File: src/rtl/mux_scan_if.sv
// Bus between the scan sequencer and a 74LS153-style dual 4-to-1 mux.
// master: the sequencer side. slave: the mux/environment side.
interface mux_scan_if;
    logic       start;
    logic       Y1;
    logic       Y2;
    logic       A1;
    logic       A0;
    logic       S1_n;
    logic       S2_n;
    logic [3:0] D1_word;
    logic [3:0] D2_word;
    logic       busy;
    logic       done;

    modport master (
        input  start, Y1, Y2,
        output A1, A0, S1_n, S2_n, D1_word, D2_word, busy, done
    );

    modport slave (
        output start, Y1, Y2,
        input  A1, A0, S1_n, S2_n, D1_word, D2_word, busy, done
    );
endinterface

File: src/rtl/mux_scan_sequencer.sv
// Scan sequencer for a dual 4-to-1 mux: walks select codes 0..3, holds each
// code for SETTLE cycles, samples Y1/Y2, then publishes both 4-bit words
// with a one-cycle done pulse. All outputs are registered.
// Optional build macro MUX_SCAN_CONT_EN: scans repeat back-to-back forever
// after a single start, until rst.
module mux_scan_sequencer #(
    parameter int unsigned SETTLE = 2
) (
    input  logic          clk,
    input  logic          rst,
    mux_scan_if.master    bus
);
    // A SETTLE of 0 is treated as 1, so the terminal count is never negative.
    localparam logic [7:0] CNT_LAST = (SETTLE == 0) ? 8'd0 : 8'(SETTLE - 1);

    typedef enum logic [1:0] {S_IDLE, S_SETTLE, S_SAMPLE, S_DONE} state_t;

    state_t     state, state_nxt;
    logic [1:0] sel, sel_nxt;
    logic [7:0] cnt, cnt_nxt;
    logic [3:0] sh1, sh1_nxt, sh2, sh2_nxt;
    logic [1:0] a_q, a_nxt;
    logic       s_n_q, s_n_nxt;
    logic [3:0] d1_q, d1_nxt, d2_q, d2_nxt;
    logic       busy_q, busy_nxt;
    logic       done_q, done_nxt;

    // State and registered outputs; reset aborts any scan and clears the words.
    always_ff @(posedge clk or posedge rst) begin
        if (rst) begin
            state  <= S_IDLE;
            sel    <= 2'd0;
            cnt    <= 8'd0;
            sh1    <= 4'd0;
            sh2    <= 4'd0;
            a_q    <= 2'd0;
            s_n_q  <= 1'b1;
            d1_q   <= 4'd0;
            d2_q   <= 4'd0;
            busy_q <= 1'b0;
            done_q <= 1'b0;
        end else begin
            state  <= state_nxt;
            sel    <= sel_nxt;
            cnt    <= cnt_nxt;
            sh1    <= sh1_nxt;
            sh2    <= sh2_nxt;
            a_q    <= a_nxt;
            s_n_q  <= s_n_nxt;
            d1_q   <= d1_nxt;
            d2_q   <= d2_nxt;
            busy_q <= busy_nxt;
            done_q <= done_nxt;
        end
    end

    // Next state and next output values; outputs are computed one cycle
    // ahead so they change only on clock edges and never glitch.
    always_comb begin
        state_nxt = state;
        sel_nxt   = sel;
        cnt_nxt   = cnt;
        sh1_nxt   = sh1;
        sh2_nxt   = sh2;
        a_nxt     = a_q;
        s_n_nxt   = s_n_q;
        d1_nxt    = d1_q;
        d2_nxt    = d2_q;
        busy_nxt  = busy_q;
        done_nxt  = 1'b0;
        case (state)
            S_IDLE: begin
                a_nxt    = 2'd0;
                s_n_nxt  = 1'b1;
                busy_nxt = 1'b0;
                if (bus.start) begin
                    state_nxt = S_SETTLE;
                    sel_nxt   = 2'd0;
                    cnt_nxt   = 8'd0;
                    s_n_nxt   = 1'b0;
                    busy_nxt  = 1'b1;
                end
            end
            S_SETTLE: begin
                cnt_nxt = cnt + 8'd1;
                if (cnt == CNT_LAST) state_nxt = S_SAMPLE;
            end
            S_SAMPLE: begin
                sh1_nxt[sel] = bus.Y1;
                sh2_nxt[sel] = bus.Y2;
                if (sel == 2'd3) begin
                    // Words load on the edge entering DONE so they are
                    // visible together with the done pulse; bit 3 comes
                    // straight from the mux since it is sampled this edge.
                    state_nxt = S_DONE;
                    d1_nxt    = {bus.Y1, sh1[2:0]};
                    d2_nxt    = {bus.Y2, sh2[2:0]};
                    done_nxt  = 1'b1;
                    a_nxt     = 2'd0;
`ifdef MUX_SCAN_CONT_EN
                    s_n_nxt   = 1'b0;
`else
                    s_n_nxt   = 1'b1;
`endif
                end else begin
                    state_nxt = S_SETTLE;
                    sel_nxt   = sel + 2'd1;
                    cnt_nxt   = 8'd0;
                    a_nxt     = sel + 2'd1;
                end
            end
            S_DONE: begin
                sel_nxt = 2'd0;
                cnt_nxt = 8'd0;
                a_nxt   = 2'd0;
`ifdef MUX_SCAN_CONT_EN
                state_nxt = S_SETTLE;
                s_n_nxt   = 1'b0;
                busy_nxt  = 1'b1;
`else
                state_nxt = S_IDLE;
                s_n_nxt   = 1'b1;
                busy_nxt  = 1'b0;
`endif
            end
            default: state_nxt = S_IDLE;
        endcase
    end

    assign bus.A1      = a_q[1];
    assign bus.A0      = a_q[0];
    assign bus.S1_n    = s_n_q;
    assign bus.S2_n    = s_n_q;
    assign bus.D1_word = d1_q;
    assign bus.D2_word = d2_q;
    assign bus.busy    = busy_q;
    assign bus.done    = done_q;
endmodule

File: src/flat_wrapper.sv
// flat-port wrapper written by rule: the top's interface ports become plain ports
module mux_scan_sequencer_flat 
#(
    parameter int unsigned SETTLE = 2
)
  (clk, rst, bus_start, bus_Y1, bus_Y2, bus_A1, bus_A0, bus_S1_n, bus_S2_n, bus_D1_word, bus_D2_word, bus_busy, bus_done);
  mux_scan_if bus_i ();
  input  logic clk;
  input  logic rst;
  input wire logic [$bits(bus_i.start)-1:0] bus_start;
  input wire logic [$bits(bus_i.Y1)-1:0] bus_Y1;
  input wire logic [$bits(bus_i.Y2)-1:0] bus_Y2;
  output wire logic [$bits(bus_i.A1)-1:0] bus_A1;
  output wire logic [$bits(bus_i.A0)-1:0] bus_A0;
  output wire logic [$bits(bus_i.S1_n)-1:0] bus_S1_n;
  output wire logic [$bits(bus_i.S2_n)-1:0] bus_S2_n;
  output wire logic [$bits(bus_i.D1_word)-1:0] bus_D1_word;
  output wire logic [$bits(bus_i.D2_word)-1:0] bus_D2_word;
  output wire logic [$bits(bus_i.busy)-1:0] bus_busy;
  output wire logic [$bits(bus_i.done)-1:0] bus_done;
  assign bus_i.start = bus_start;
  assign bus_i.Y1 = bus_Y1;
  assign bus_i.Y2 = bus_Y2;
  assign bus_A1 = bus_i.A1;
  assign bus_A0 = bus_i.A0;
  assign bus_S1_n = bus_i.S1_n;
  assign bus_S2_n = bus_i.S2_n;
  assign bus_D1_word = bus_i.D1_word;
  assign bus_D2_word = bus_i.D2_word;
  assign bus_busy = bus_i.busy;
  assign bus_done = bus_i.done;
  mux_scan_sequencer #(.SETTLE(SETTLE)) u_core (.clk(clk), .rst(rst), .bus(bus_i));
endmodule
File: config.mk
export PLATFORM = asap7
export DESIGN_NAME = mux_scan_sequencer_flat
export DESIGN_NICKNAME = d
export VERILOG_FILES = /design/src/rtl/mux_scan_if.sv /design/src/rtl/mux_scan_sequencer.sv /design/src/flat_wrapper.sv
export SDC_FILE = /design/constraint.sdc
export NUM_CORES = 1
export LEC_CHECK = 0
export ABC_AREA = 1
export BUFFER_PORTS_ARGS = -buffer_cell BUFx2_ASAP7_75t_R
export CORE_ASPECT_RATIO = 2
export CORE_MARGIN = 0.75
export CORE_UTILIZATION = 58
export CORNER = BC
export CTS_CLUSTER_SIZE = 25
export DETAILED_ROUTE_END_ITERATION = 6
export GPL_TIMING_DRIVEN = 0
export MAX_ROUTING_LAYER = M5
export PLACE_DENSITY = 0.78
export SYNTH_ARGS = -nofsm -noshare
export SYNTH_HDL_FRONTEND = slang
export SYNTH_SLANG_ARGS = --single-unit
File: constraint.sdc
# times in ps, capacitances in fF
create_clock -name clk -period 217 [get_ports clk]
set_input_delay 43.4 -clock clk [delete_from_list [all_inputs] [get_ports clk]]
set_output_delay 43.4 -clock clk [all_outputs]
set_load 0.5 [all_outputs]
### Word level (Yosys, flattened, before mapping)

Cells that the tools add are included.

| operators by class | value |
|---|---|
| reduce and logical (&&, ||, !) cells | 11 |
| order comparisons | 2 |
| divide/modulo/power cells | 0 |
| add/sub/neg operators | 2 |
| mux-type cells | 23 |
| bitwise gates (word level) | 0 |
| equality and inequality tests | 9 |
| multipliers | 0 |
| shift-type cells | 0 |

Operator list:

| cell | count |
|---|---|
| $pmux W8 S4 | 1 |
| $mux W8 | 2 |
| $mux W2 | 6 |
| $add A8 B1 Y8 const B | 1 |
| $bwmux W4 | 2 |
| $eq A8 B1 Y1 const B | 1 |
| $pmux W2 S4 | 1 |
| $reduce_and A2 Y1 | 4 |
| $eq A2 B2 Y1 const B | 3 |
| $mux W1 | 6 |
| $pmux W2 S3 | 1 |
| $ne A2 B1 Y1 const B | 2 |
| $ne A2 B2 Y1 const B | 2 |
| $pmux W2 S2 | 1 |
| $reduce_bool A2 Y1 | 2 |
| $lt A2 B3 Y1 const B | 1 |
| $pmux W1 S3 | 1 |
| $reduce_and A3 Y1 | 1 |
| $reduce_bool A3 Y1 | 1 |
| $add A2 B1 Y2 const B | 1 |
| $demux W1 S2 | 1 |
| $eq A2 B1 Y1 const B | 1 |
| $ge A2 B1 Y1 const B | 1 |
| $logic_not A2 Y1 | 1 |
| other kinds (3) | 3 |

| storage, ports and cells | value |
|---|---|
| output and inout port bits | 14 |
| memory bits (writable) | 0 |
| logic and storage cells | 58 |
| memories | 0 |
| latch bits | 0 |
| register bits after elaboration | 33 |
| bits in read-only memories | 0 |

### Longest topological paths before layout

Gate-level depths: netlist (run 1).

| depth | value |
|---|---|
| depth in word-level cells | 5 |
| mapped depth | 7 |

### Least setup slack after synthesis (run 1)

OpenSTA, ideal clock, no wires.

| path | value |
|---|---|
| kind | register -> register |
| start | reg u_core.state[0] |
| end | reg u_core.s_n_q (netlist: u_core.bus.S1_n) |
| data arrival time | 148.4 ps |
| required time | 202.0 ps |
| path slack | 53.6 ps |
| cell stages (with the launch flop) | 6 |
| path through | DFFASRHQNx1 -> INVx1 -> NAND2x1 -> INVx2 -> AO21x1 -> AOI21x1 |

| between the ends | value |
|---|---|
| word-level cells in the longest chain between the ends | 3 |
| elaborated cells on any way between the ends | 7 |

Ends and longest elaborated chain:

| item | RTL line | source |
|---|---|---|
| from (decl) | mux_scan_sequencer.sv:18 | `state_t state, state_nxt;` |
| from (signal assigned) | mux_scan_sequencer.sv:43 | `state <= state_nxt;` |
| $eq A2 B2 Y1 or $logic_not A2 Y1 (tied branches) | mux_scan_sequencer.sv:71 | `case (state)` |
| $ne A2 B1 Y1 (no line) or $reduce_bool A3 Y1 (tied branches) | -- |  |
| $reduce_and A2 Y1 (no line) | -- |  |
| to (signal assigned) | mux_scan_sequencer.sv:49 | `s_n_q <= s_n_nxt;` |
| to (decl) | mux_scan_sequencer.sv:23 | `logic s_n_q, s_n_nxt;` |

Parallel ways exist; a longest one is shown, timed or not.
A chain may end at the register's enable or synchronous reset.

### Worst setup path in the final report (run 1)

Same ends and word-level chain as after synthesis.

==> out/results.txt, run 1 <==
Fraction of the yosys area taken by sequential cells: 0.5111
Most frequent cells after synthesis: DFFASRHQNx1 (31), INVx1 (26), NOR2x1 (22)
Final HPWL DP: 295.7 um
WP buf/inv: 2
TritonCTS clock tree: done
Vias in the first global route: 1,480
GRT M2 Usage: 0.1314
# Post-CTS Setup Buffers: 0
Max Fanout on Critical Path: 9
Fin worst setup slack: 29.32 ps
Sequential cell area: 11.75 um2
Worst vdd ir: 7.857 mV
Worst-Margin Slew: 189.3 ps
Via density: 5.256
Pwr per Cell Area: 28,730 nW/um2
Drt wl/cell: 1.336 um
GR peak layer: M3
Top Ports: 19
Post_cts resized: 0
Cell Chain, Critical Path: INVx1 -> NAND2x1 -> INVx2 -> AO21x1 -> AOI21x1
CTS sink cnt: 31
Clock insertion delay at the later pin of the skew report: 36 ps
Count leader, synth: DFFASRHQNx1
CP Data Required Time: 241 ps
# fillers: 230
Initial Util: 0.6010
H-Tree Depth: 2
Setup violators final: 0
First-pass GRT wire length: 640 um
Crit. End Element: flip-flop
Mapped Avg Cell Area: 0.1465 um2
Cts bufs inserted: 5
Slowest stage delay, CP: 57 ps
Die Y: 10.40 um
WL final: 370 um
Root Buffer: BUFx2
Placeable Area: 38.26 um2
Synth Warn #: 1
Layout Skew: 2.483 ps
Synth-to-layout area growth: 22.76%
DRT antenna net count: 0
Grt total ovfl: 0
Clock-pin slew on the worst setup and hold paths: 21 ps
Mapped Cells: 157
Max-slew violation count: 0
Global-route usage over all layers: 0.1088
Iter 0 DRT Violations: 21
DRC viols: 0
Vias: 1,456
Largest net degree at the start of global routing: 32
Final #Nets: 217
Status: finished clean
Startpoint types: flip-flop
Post-layout util: 0.7378
GR Util M3: 0.2035
Grt M4 use: 0.02384
Total iterations of the first detailed-routing run: 4
Fmax: 5328 MHz
Synth Register Bits: 31
# Max-Cap Violations: 0
Final Hold Vio Count: 0
Row count: 32
Critical path type: flip-flop to flip-flop
Dpl ws: 34.33 ps
ANT cells: 0
Leading area contributor after synthesis: DFFASRHQNx1
Slowest CP cell: DFFASRHQNx1
Arr. time, crit path: 211 ps
Synth cell types: 24
Ranking of synthesized cells by area: DFFASRHQNx1 (51%), NOR2x1 (8.4%), NAND2x1 (6.1%)
Layout cell share with drive strength beyond 1: 0.2488
Clock buffer depth: 2
Die W: 5.952 um
Die area: 61.92 um2
Leak: 12.19 nW
Global placement routability congestion: 0.6017
Period minus WS final: 187.7 ps
Asr flop ratio synth: 1.000
Fin Setup TNS: 0 ps
Slew headroom: 0.4084
Cts hold-fix bufs: 0
Mapped Area: 22.99 um2
PortBufs: 18
Multi-input combinational cell area: 9.433 um2
HP Class: input pin to flip-flop
RSZ-0062 raised after global routing: no
Top cell type's share of synthesized area: 0.5111
CP delay by family, top: flip-flops
Top_reg_cell synth: DFFASRHQNx1
Fin crit share: 0.8649
## final timing paths
kind / from / endpoint / slack (ps) / cells past startpoint
min in group asynchronous: rst / u_core.bus.D1_word[3] / 52 / 2
min: bus_Y2 / u_core.bus.D2_word[3] / 25 / 2
max in group asynchronous: rst / u_core.bus.S1_n / 104 / 2
max: u_core.state[0] / u_core.bus.S1_n / 29 / 5
min reg2reg: u_core.a_q[1] / u_core.a_q[1] / 39 / 1
max reg2reg: u_core.state[0] / u_core.bus.S1_n / 29 / 5
## stage by stage
stage	instances	instance area, um2	total power (W)	hold WS, ps
after floorplan	187	24.30	0.0006052	37.02
after global placement	269	27.48	0.0006652	38.24
after detailed placement	269	27.48	0.0006735	38.63
after CTS	277	28.23	0.0008137	24.46
after global routing	277	28.23	0.0008392	22.84
final	277	28.23	0.0008108	24.92
## registers in the layout, indices dropped and copies added, names as in the netlist
name / flops
u_core.bus.busy: 1
u_core.bus.D1_word: 4
u_core.cnt: 8
u_core.bus.D2_word: 4
u_core.sh2: 3
u_core.sel: 2
u_core.a_q: 2
u_core.bus.done: 1
u_core.sh1: 3
u_core.state: 2
u_core.bus.S1_n: 1
## kinds of logic (layout without fill, tap and decap cells)
| logic type | after synthesis | after routing | share of synthesized area |
|---|---|---|---|
| flops | 31 | 31 | 0.5111 |
| compound gates | 36 | 36 | 0.1712 |
| xor+xnor | 3 | 3 | 0.02093 |
| buf+inv | 34 | 60 | 0.07673 |
| simple gates | 52 | 52 | 0.2181 |
| other cells | 1 | 31 | 0.001902 |
## power by group
group	switching, W	internal (W)
Clock	0.0000699	0.0000735
Sequential	0.0000578	0.000272
Combinational	0.000188	0.000150
## placed cells by master (no fill, tap or decap)
master / count
NOR2x2: 4
AO21x2: 5
AND4x1: 2
BUFx2: 28
NAND2x1: 16
OAI22x1: 4
BUFx6f: 1
NOR3x1: 2
INVx2: 3
INVx1: 26
XNOR2x2: 2
AO22x1: 1
AND3x1: 3
AO21x1: 9
NAND2x2: 1
TIEHIx1: 31
NOR2x1: 22
OAI21x1: 8
AOI21x1: 5
AND2x2: 2
DFFASRHQNx1: 31
XOR2x2: 1
BUFx12: 1
OA21x2: 4
INVx4: 1
## final cells by class
cell class / count / area share
flip-flops and latches: 31 / 0.4163
multi-input cells: 91 / 0.3342
well taps: 64 / 0.06612
inverters: 30 / 0.04959
tie cells: 31 / 0.04804
repair buffers: 18 / 0.04649
clock buffers: 8 / 0.02634
plain buffers: 4 / 0.01291
## layer usage
layer	up-vias	wire (um)
M1	564	-
M2	805	101
M3	66	234
M4	21	18
M5	0	14
M6	0	0
M7	-	0
No activity file was read; power rests on OpenSTA's default activity.
==> inputs of run 2 (changes only) <==
Settings changed: GPL_TIMING_DRIVEN 0 to unset, MAX_ROUTING_LAYER M5 to unset.
==> run 2 against run 1 <==
Setup slack gained 13 ps; largest cell class unchanged; sequential cell count did not move; critical endpoint is now u_core.cnt[5]; critical path type unchanged; combinational power fell by 4%; utilization shrank 0.23 points.
==> out/results.txt, run 2 (synthesis results as in run 1) <==
HP Class: input pin to async pin
Startpoint types: flip-flop
Top Ports: 19
Cts bufs inserted: 5
TritonCTS clock tree: done
Fin Setup TNS: 0 ps
# Max-Cap Violations: 0
Grt total ovfl: 0
Status: finished clean
# Post-CTS Setup Buffers: 0
Arr. time, crit path: 199 ps
Clock buffer depth: 2
PortBufs: 18
Layout Skew: 3.476 ps
Max Fanout on Critical Path: 8
CTS sink cnt: 31
Final HPWL DP: 309.3 um
Pwr per Cell Area: 29,410 nW/um2
Post_cts resized: 0
Synth-to-layout area growth: 22.38%
Initial Util: 0.6010
Dpl ws: 48.78 ps
Final Hold Vio Count: 0
Period minus WS final: 174.6 ps
DRC viols: 0
Max-slew violation count: 0
Comb pwr share: 0.392
Vias in the first global route: 1,493
Fmax: 5728 MHz
Worst vdd ir: 8.605 mV
Switching part of the total: 0.3903
Layout cell share with drive strength beyond 1: 0.2417
Iter 0 DRT Violations: 34
Max reg flops: 8
Root Buffer: BUFx2
RSZ-0062 raised after global routing: no
DRT antenna net count: 0
Final #Nets: 215
Most frequent cells in the layout: DFFASRHQNx1 (31), TIEHIx1 (31), INVx1 (26), BUFx2 (23), NOR2x1 (22)
Largest net degree at the start of global routing: 21
Critical path type: flip-flop to flip-flop
Die Y: 10.40 um
Fin worst setup slack: 42.42 ps
Via density: 5.178
Part of the power in registers: 0.413
First-pass GRT wire length: 632 um
Row count: 32
Internal: 0.0005045 W
ANT cells: 0
Drt wl/cell: 1.371 um
Crit. End Element: flip-flop
Die W: 5.952 um
Clock insertion delay at the later pin of the skew report: 37 ps
Setup violators final: 0
Cts hold-fix bufs: 0
Die area: 61.92 um2
Worst-Margin Slew: 78.00 ps
Routed wl M3: 230 um
M2 wire length: 104 um
Routed wl M4: 20 um
Slew headroom: 0.7562
Placeable Area: 38.26 um2
Total iterations of the first detailed-routing run: 4
H-Tree Depth: 2
Global-route usage over all layers: 0.08247
Leak: 11.94 nW
Clk pwr share: 0.195
Reg with most FFs: u_core.cnt
Fin crit share: 0.8045
NetSw: 0.0003230 W
CP Data Required Time: 242 ps
Global placement routability congestion: 0.5582
Clock-pin slew on the worst setup and hold paths: 23 ps
WL final: 377 um
Vias: 1,424
==> run 2: worst paths after layout <==
kind | startpoint | slack [ps] | to | cells after the start
setup / recovery | u_core.state[0] | 42 | u_core.cnt[5] | 5
hold reg to reg | u_core.sh2[1] | 39 | u_core.sh2[1] | 1
min in group clk | bus_Y2 | 24 | u_core.bus.D2_word[3] | 2
setup reg to reg | u_core.state[0] | 42 | u_core.cnt[5] | 5
hold / removal | rst | 19 | u_core.state[0] | 2
max in group asynchronous | rst | 138 | u_core.sh2[2] | 3
==> run 2: final cells by class <==
cell class / count / area (um2)
sequential: 31 / 11.75
fill: 205 / 10.12
multi-input combinational: 91 / 9.433
tap: 64 / 1.866
timing repair buffer: 20 / 1.487
inverter: 30 / 1.400
tie: 31 / 1.356
clock buffer: 7 / 0.7727
clock inverter: 1 / 0.07290
==> run 2: critical path: stages, from the launching register on <==
cell	delay (ps)
DFFASRHQNx1	58
NAND2x2	26
NOR2x2	26
NOR2x2	25
AOI21x1	14
NOR2x2	8
==> run 2: metrics by stage <==
step | std cells | instance area [um2] | util | hold WS [ps] | total power, W
after CTS | 275 | 28.14 | 0.7355 | 19.71 | 0.0008291
after global routing | 275 | 28.14 | 0.7355 | 18.97 | 0.0008528
final | 275 | 28.14 | 0.7355 | 19.31 | 0.0008275
after detailed placement | 267 | 27.29 | 0.7134 | 39.61 | 0.0006722
after floorplan | 187 | 24.30 | - | 37.02 | 0.0006052
after global placement | 267 | 27.29 | 0.7134 | 39.31 | 0.0006672
==> run 2: power groups by stage <==
stage          combinational [W]  clock (W)  sequential [W]
2_1_floorplan           0.000276          0        0.000329
3_3_place_gp            0.000321          0        0.000347
3_5_place_dp            0.000324          0        0.000348
4_1_cts                 0.000325   0.000162        0.000342
5_1_grt                 0.000340   0.000168        0.000345
6_report                0.000324   0.000161        0.000342
==> run 2: layer usage <==
| layer | GRT usage | vias up | part of all wire |
|---|---|---|---|
| M7 | 0 | - | 0 |
| M6 | 0 | 0 | 0 |
| M5 | 0.04428 | 0 | 0.058 |
| M4 | 0.02244 | 24 | 0.053 |
| M3 | 0.1970 | 62 | 0.61 |
| M2 | 0.1319 | 778 | 0.28 |
| M1 | - | 560 | - |
==> inputs of run 3 (changes only) <==
Settings changed: ABC_AREA 1 to 0, CORE_UTILIZATION 58 to 53, PLACE_DENSITY 0.78 to 0.75.
Clock period 217 ps to 160 ps, I/O delays scaled along.
==> run 3 against run 2 <==
The flow now finishes with violations (negative setup slack); global-route usage grew 1.1 points; die area is 9.7% higher; non-clock buffer count up 25; combinational power fell by 94%; worst hold slack got worse by 7.7 ps; first-iteration DRC count is 21% lower; design area grew 10%; utilization down 1.5 points; via count up 17%; critical path depth is 1 higher; setup slack got worse by 52 ps; critical path type unchanged; largest cell class unchanged; largest power group is now the clock network.
==> out/results.txt, run 3 <==
Post-layout util: 0.7208
Arr. time, crit path: 194 ps
HP Class: input pin to flip-flop
Slowest stage delay, CP: 57 ps
WL final: 456 um
Top Ports: 19
Count leader, synth: DFFASRHQNx1
Fin crit share: 1.057
Synth Warn #: 1
Internal: 0.0002940 W
DRT antenna net count: 0
NetSw: 0.0001196 W
Most frequent cells in the layout: DFFASRHQNx1 (31), TIEHIx1 (31), INVx1 (26), BUFx2 (25), BUFx3 (19)
Fin cells: 303
Layout Skew: 3.208 ps
Asr flop ratio synth: 1.000
Switching part of the total: 0.2892
Setup violators final: 22
Pwr per Cell Area: 13,310 nW/um2
Largest family of logic cells by synthesized area: simple AND/OR/NAND/NOR gates
Simple logic cell fraction of the synthesized area: 0.2010
Worst setup path start: u_core.state[0]
Row count: 34
Startpoint types: flip-flop
Critical path type: flip-flop to flip-flop
Cts bufs inserted: 5
Iter 0 DRT Violations: 27
Global placement routability congestion: 0.5742
DRC viols: 0
Slowest CP cell: DFFASRHQNx1
Vias: 1,661
Final Hold Vio Count: 0
Grt total ovfl: 0
R2R Path End: u_core.cnt[3]
Mapped Area: 23.58 um2
Synth-to-layout area growth: 31.85%
TritonCTS clock tree: done
Length in cells of the worst reg-to-reg path: 6
Synthesized-area fraction occupied by adder cells: 0
Vias in the first global route: 1,688
Capture point of the critical path: u_core.cnt[3]
Compound-cell area share of the yosys netlist: 0.1892
Fin worst setup slack: -9.175 ps
PortBufs: 18
Clock-pin slew on the worst setup and hold paths: 23 ps
Fraction of the yosys area taken by sequential cells: 0.4985
Reg with most FFs: u_core.cnt
Total iterations of the first detailed-routing run: 4
Fmax: 5911 MHz
Placeable Area: 43.13 um2
Final HPWL DP: 360 um
Via density: 5.482
Max reg flops: 8
Hold WS: 11.65 ps
Max-slew violation count: 0
Drt wl/cell: 1.505 um
Most frequent cells after synthesis: DFFASRHQNx1 (31), INVx1 (29), OA21x2 (18)
Synth cell types: 27
Initial Util: 0.5467
Placed cell count: 288
Synth Register Bits: 31
Die area: 67.95 um2
Root Buffer: BUFx2
Mapped Cells: 159
Clk pwr share: 0.532
ANT cells: 0
Layout cell share with drive strength beyond 1: 0.4213
RR Startpoint: u_core.state[0]
Global-route usage over all layers: 0.09311
Slew headroom: 0.7848
CTS sink cnt: 31
Top_reg_cell synth: DFFASRHQNx1
R2R setup slack: -9 ps
Die W: 6.216 um
Top cell type's share of synthesized area: 0.4985
Largest net degree at the start of global routing: 31
Crit. End Element: flip-flop
Comb pwr share: 0.045
Mapped Avg Cell Area: 0.1483 um2
Die Y: 10.93 um
Max Fanout on Critical Path: 7
Xor-xnor portion of the synthesized cell area: 0
Worst vdd ir: 5.507 mV
RSZ-0062 raised after global routing: yes
H-Tree Depth: 2
Final #Nets: 239
Clock buffer depth: 2
First-pass GRT wire length: 772 um
Leak: 19.34 nW
# Max-Cap Violations: 0
CP Data Required Time: 185 ps
Period minus WS final: 169.2 ps
Part of the power in registers: 0.424
Worst-Margin Slew: 68.85 ps
Ranking of synthesized cells by area: DFFASRHQNx1 (50%), OA21x2 (7.8%), INVx1 (5.4%)
Status: complete, but fails checks
Cell Chain, Critical Path: INVx6 -> OR4x2 -> INVx8 -> BUFx6f -> OR3x1 -> AO21x1
Leading area contributor after synthesis: DFFASRHQNx1
Dpl ws: -13.62 ps
Failing checks: negative setup slack
Clock insertion delay at the later pin of the skew report: 37 ps
[run 3: cell families after synthesis]
| group | after synthesis |
|---|---|
| AO/OA/AOI/OAI | 38 |
| buffers and inverters | 38 |
| flip-flops | 31 |
| other | 1 |
| AND/OR/NAND/NOR | 51 |
[run 3: through the flow]
stage	total power [W]	setup TNS, ps	cell area [um2]
floorplan	0.0001929	-199.6	24.92
global placement	0.0001981	-150.0	29.26
detailed placement	0.0001983	-196.5	29.26
CTS	0.0004132	-113.2	30.91
global route	0.0004262	-187.0	31.08
finish	0.0004137	-129.9	31.08
[run 3: layer usage]
layer | GRT usage | share of wire | routed length [um] | up-vias
M7 | 0 | 0 | 0 | -
M6 | 0 | 0 | 0 | 0
M5 | 0.03406 | 0.035 | 16 | 0
M4 | 0.02072 | 0.048 | 22 | 19
M3 | 0.2288 | 0.64 | 290 | 73
M2 | 0.1566 | 0.28 | 127 | 923
M1 | - | - | - | 646
[run 3: repair_timing]
| action | 4_1_cts | 5_1_grt |
|---|---|---|
| setup buffers | 5 | 0 |
| resized for setup | 6 | 4 |
| pin swaps | 11 | 2 |
| endpoints found under the hold margin | 1 | 1 |
| setup endpoints to repair | 26 | 25 |
| hold buffers | 1 | 1 |
[run 3: worst min-delay path by stage]
stage	start	end	cells after the start
floorplan	bus_Y1	u_core.sh1[0]	1
detailed placement	rst	u_core.bus.S1_n	2
finish	bus_Y1	u_core.sh1[1]	2
CTS	rst	u_core.bus.S1_n	3
global route	bus_Y1	u_core.sh1[1]	2
global placement	rst	u_core.bus.S1_n	2
[run 3: cell type report]
class | count | area, um2
flip-flops and latches | 31 | 11.75
clock inverters | 1 | 0.07290
fillers | 223 | 12.04
multi-input cells | 89 | 9.579
clock buffers | 7 | 0.7727
inverters | 31 | 1.575
tie cells | 31 | 1.356
well taps | 68 | 1.983
repair buffers | 45 | 3.995
[run 3: power groups by stage]
stage / clock network, W / registers (W) / logic, W
CTS: 0.000220 / 0.000175 / 0.0000176
global placement: 0 / 0.000181 / 0.0000169
finish: 0.000220 / 0.000175 / 0.0000184
global route: 0.000231 / 0.000175 / 0.0000198
floorplan: 0 / 0.000181 / 0.0000116
detailed placement: 0 / 0.000181 / 0.0000171
[run 3: critical path, delay by kind of cell (launching register included)]
| kind | cells | cell delay (ps) |
|---|---|---|
| buf+inv | 3 | 32 |
| flops | 1 | 57 |
| simple gates | 2 | 52 |
| compound gates | 1 | 13 |
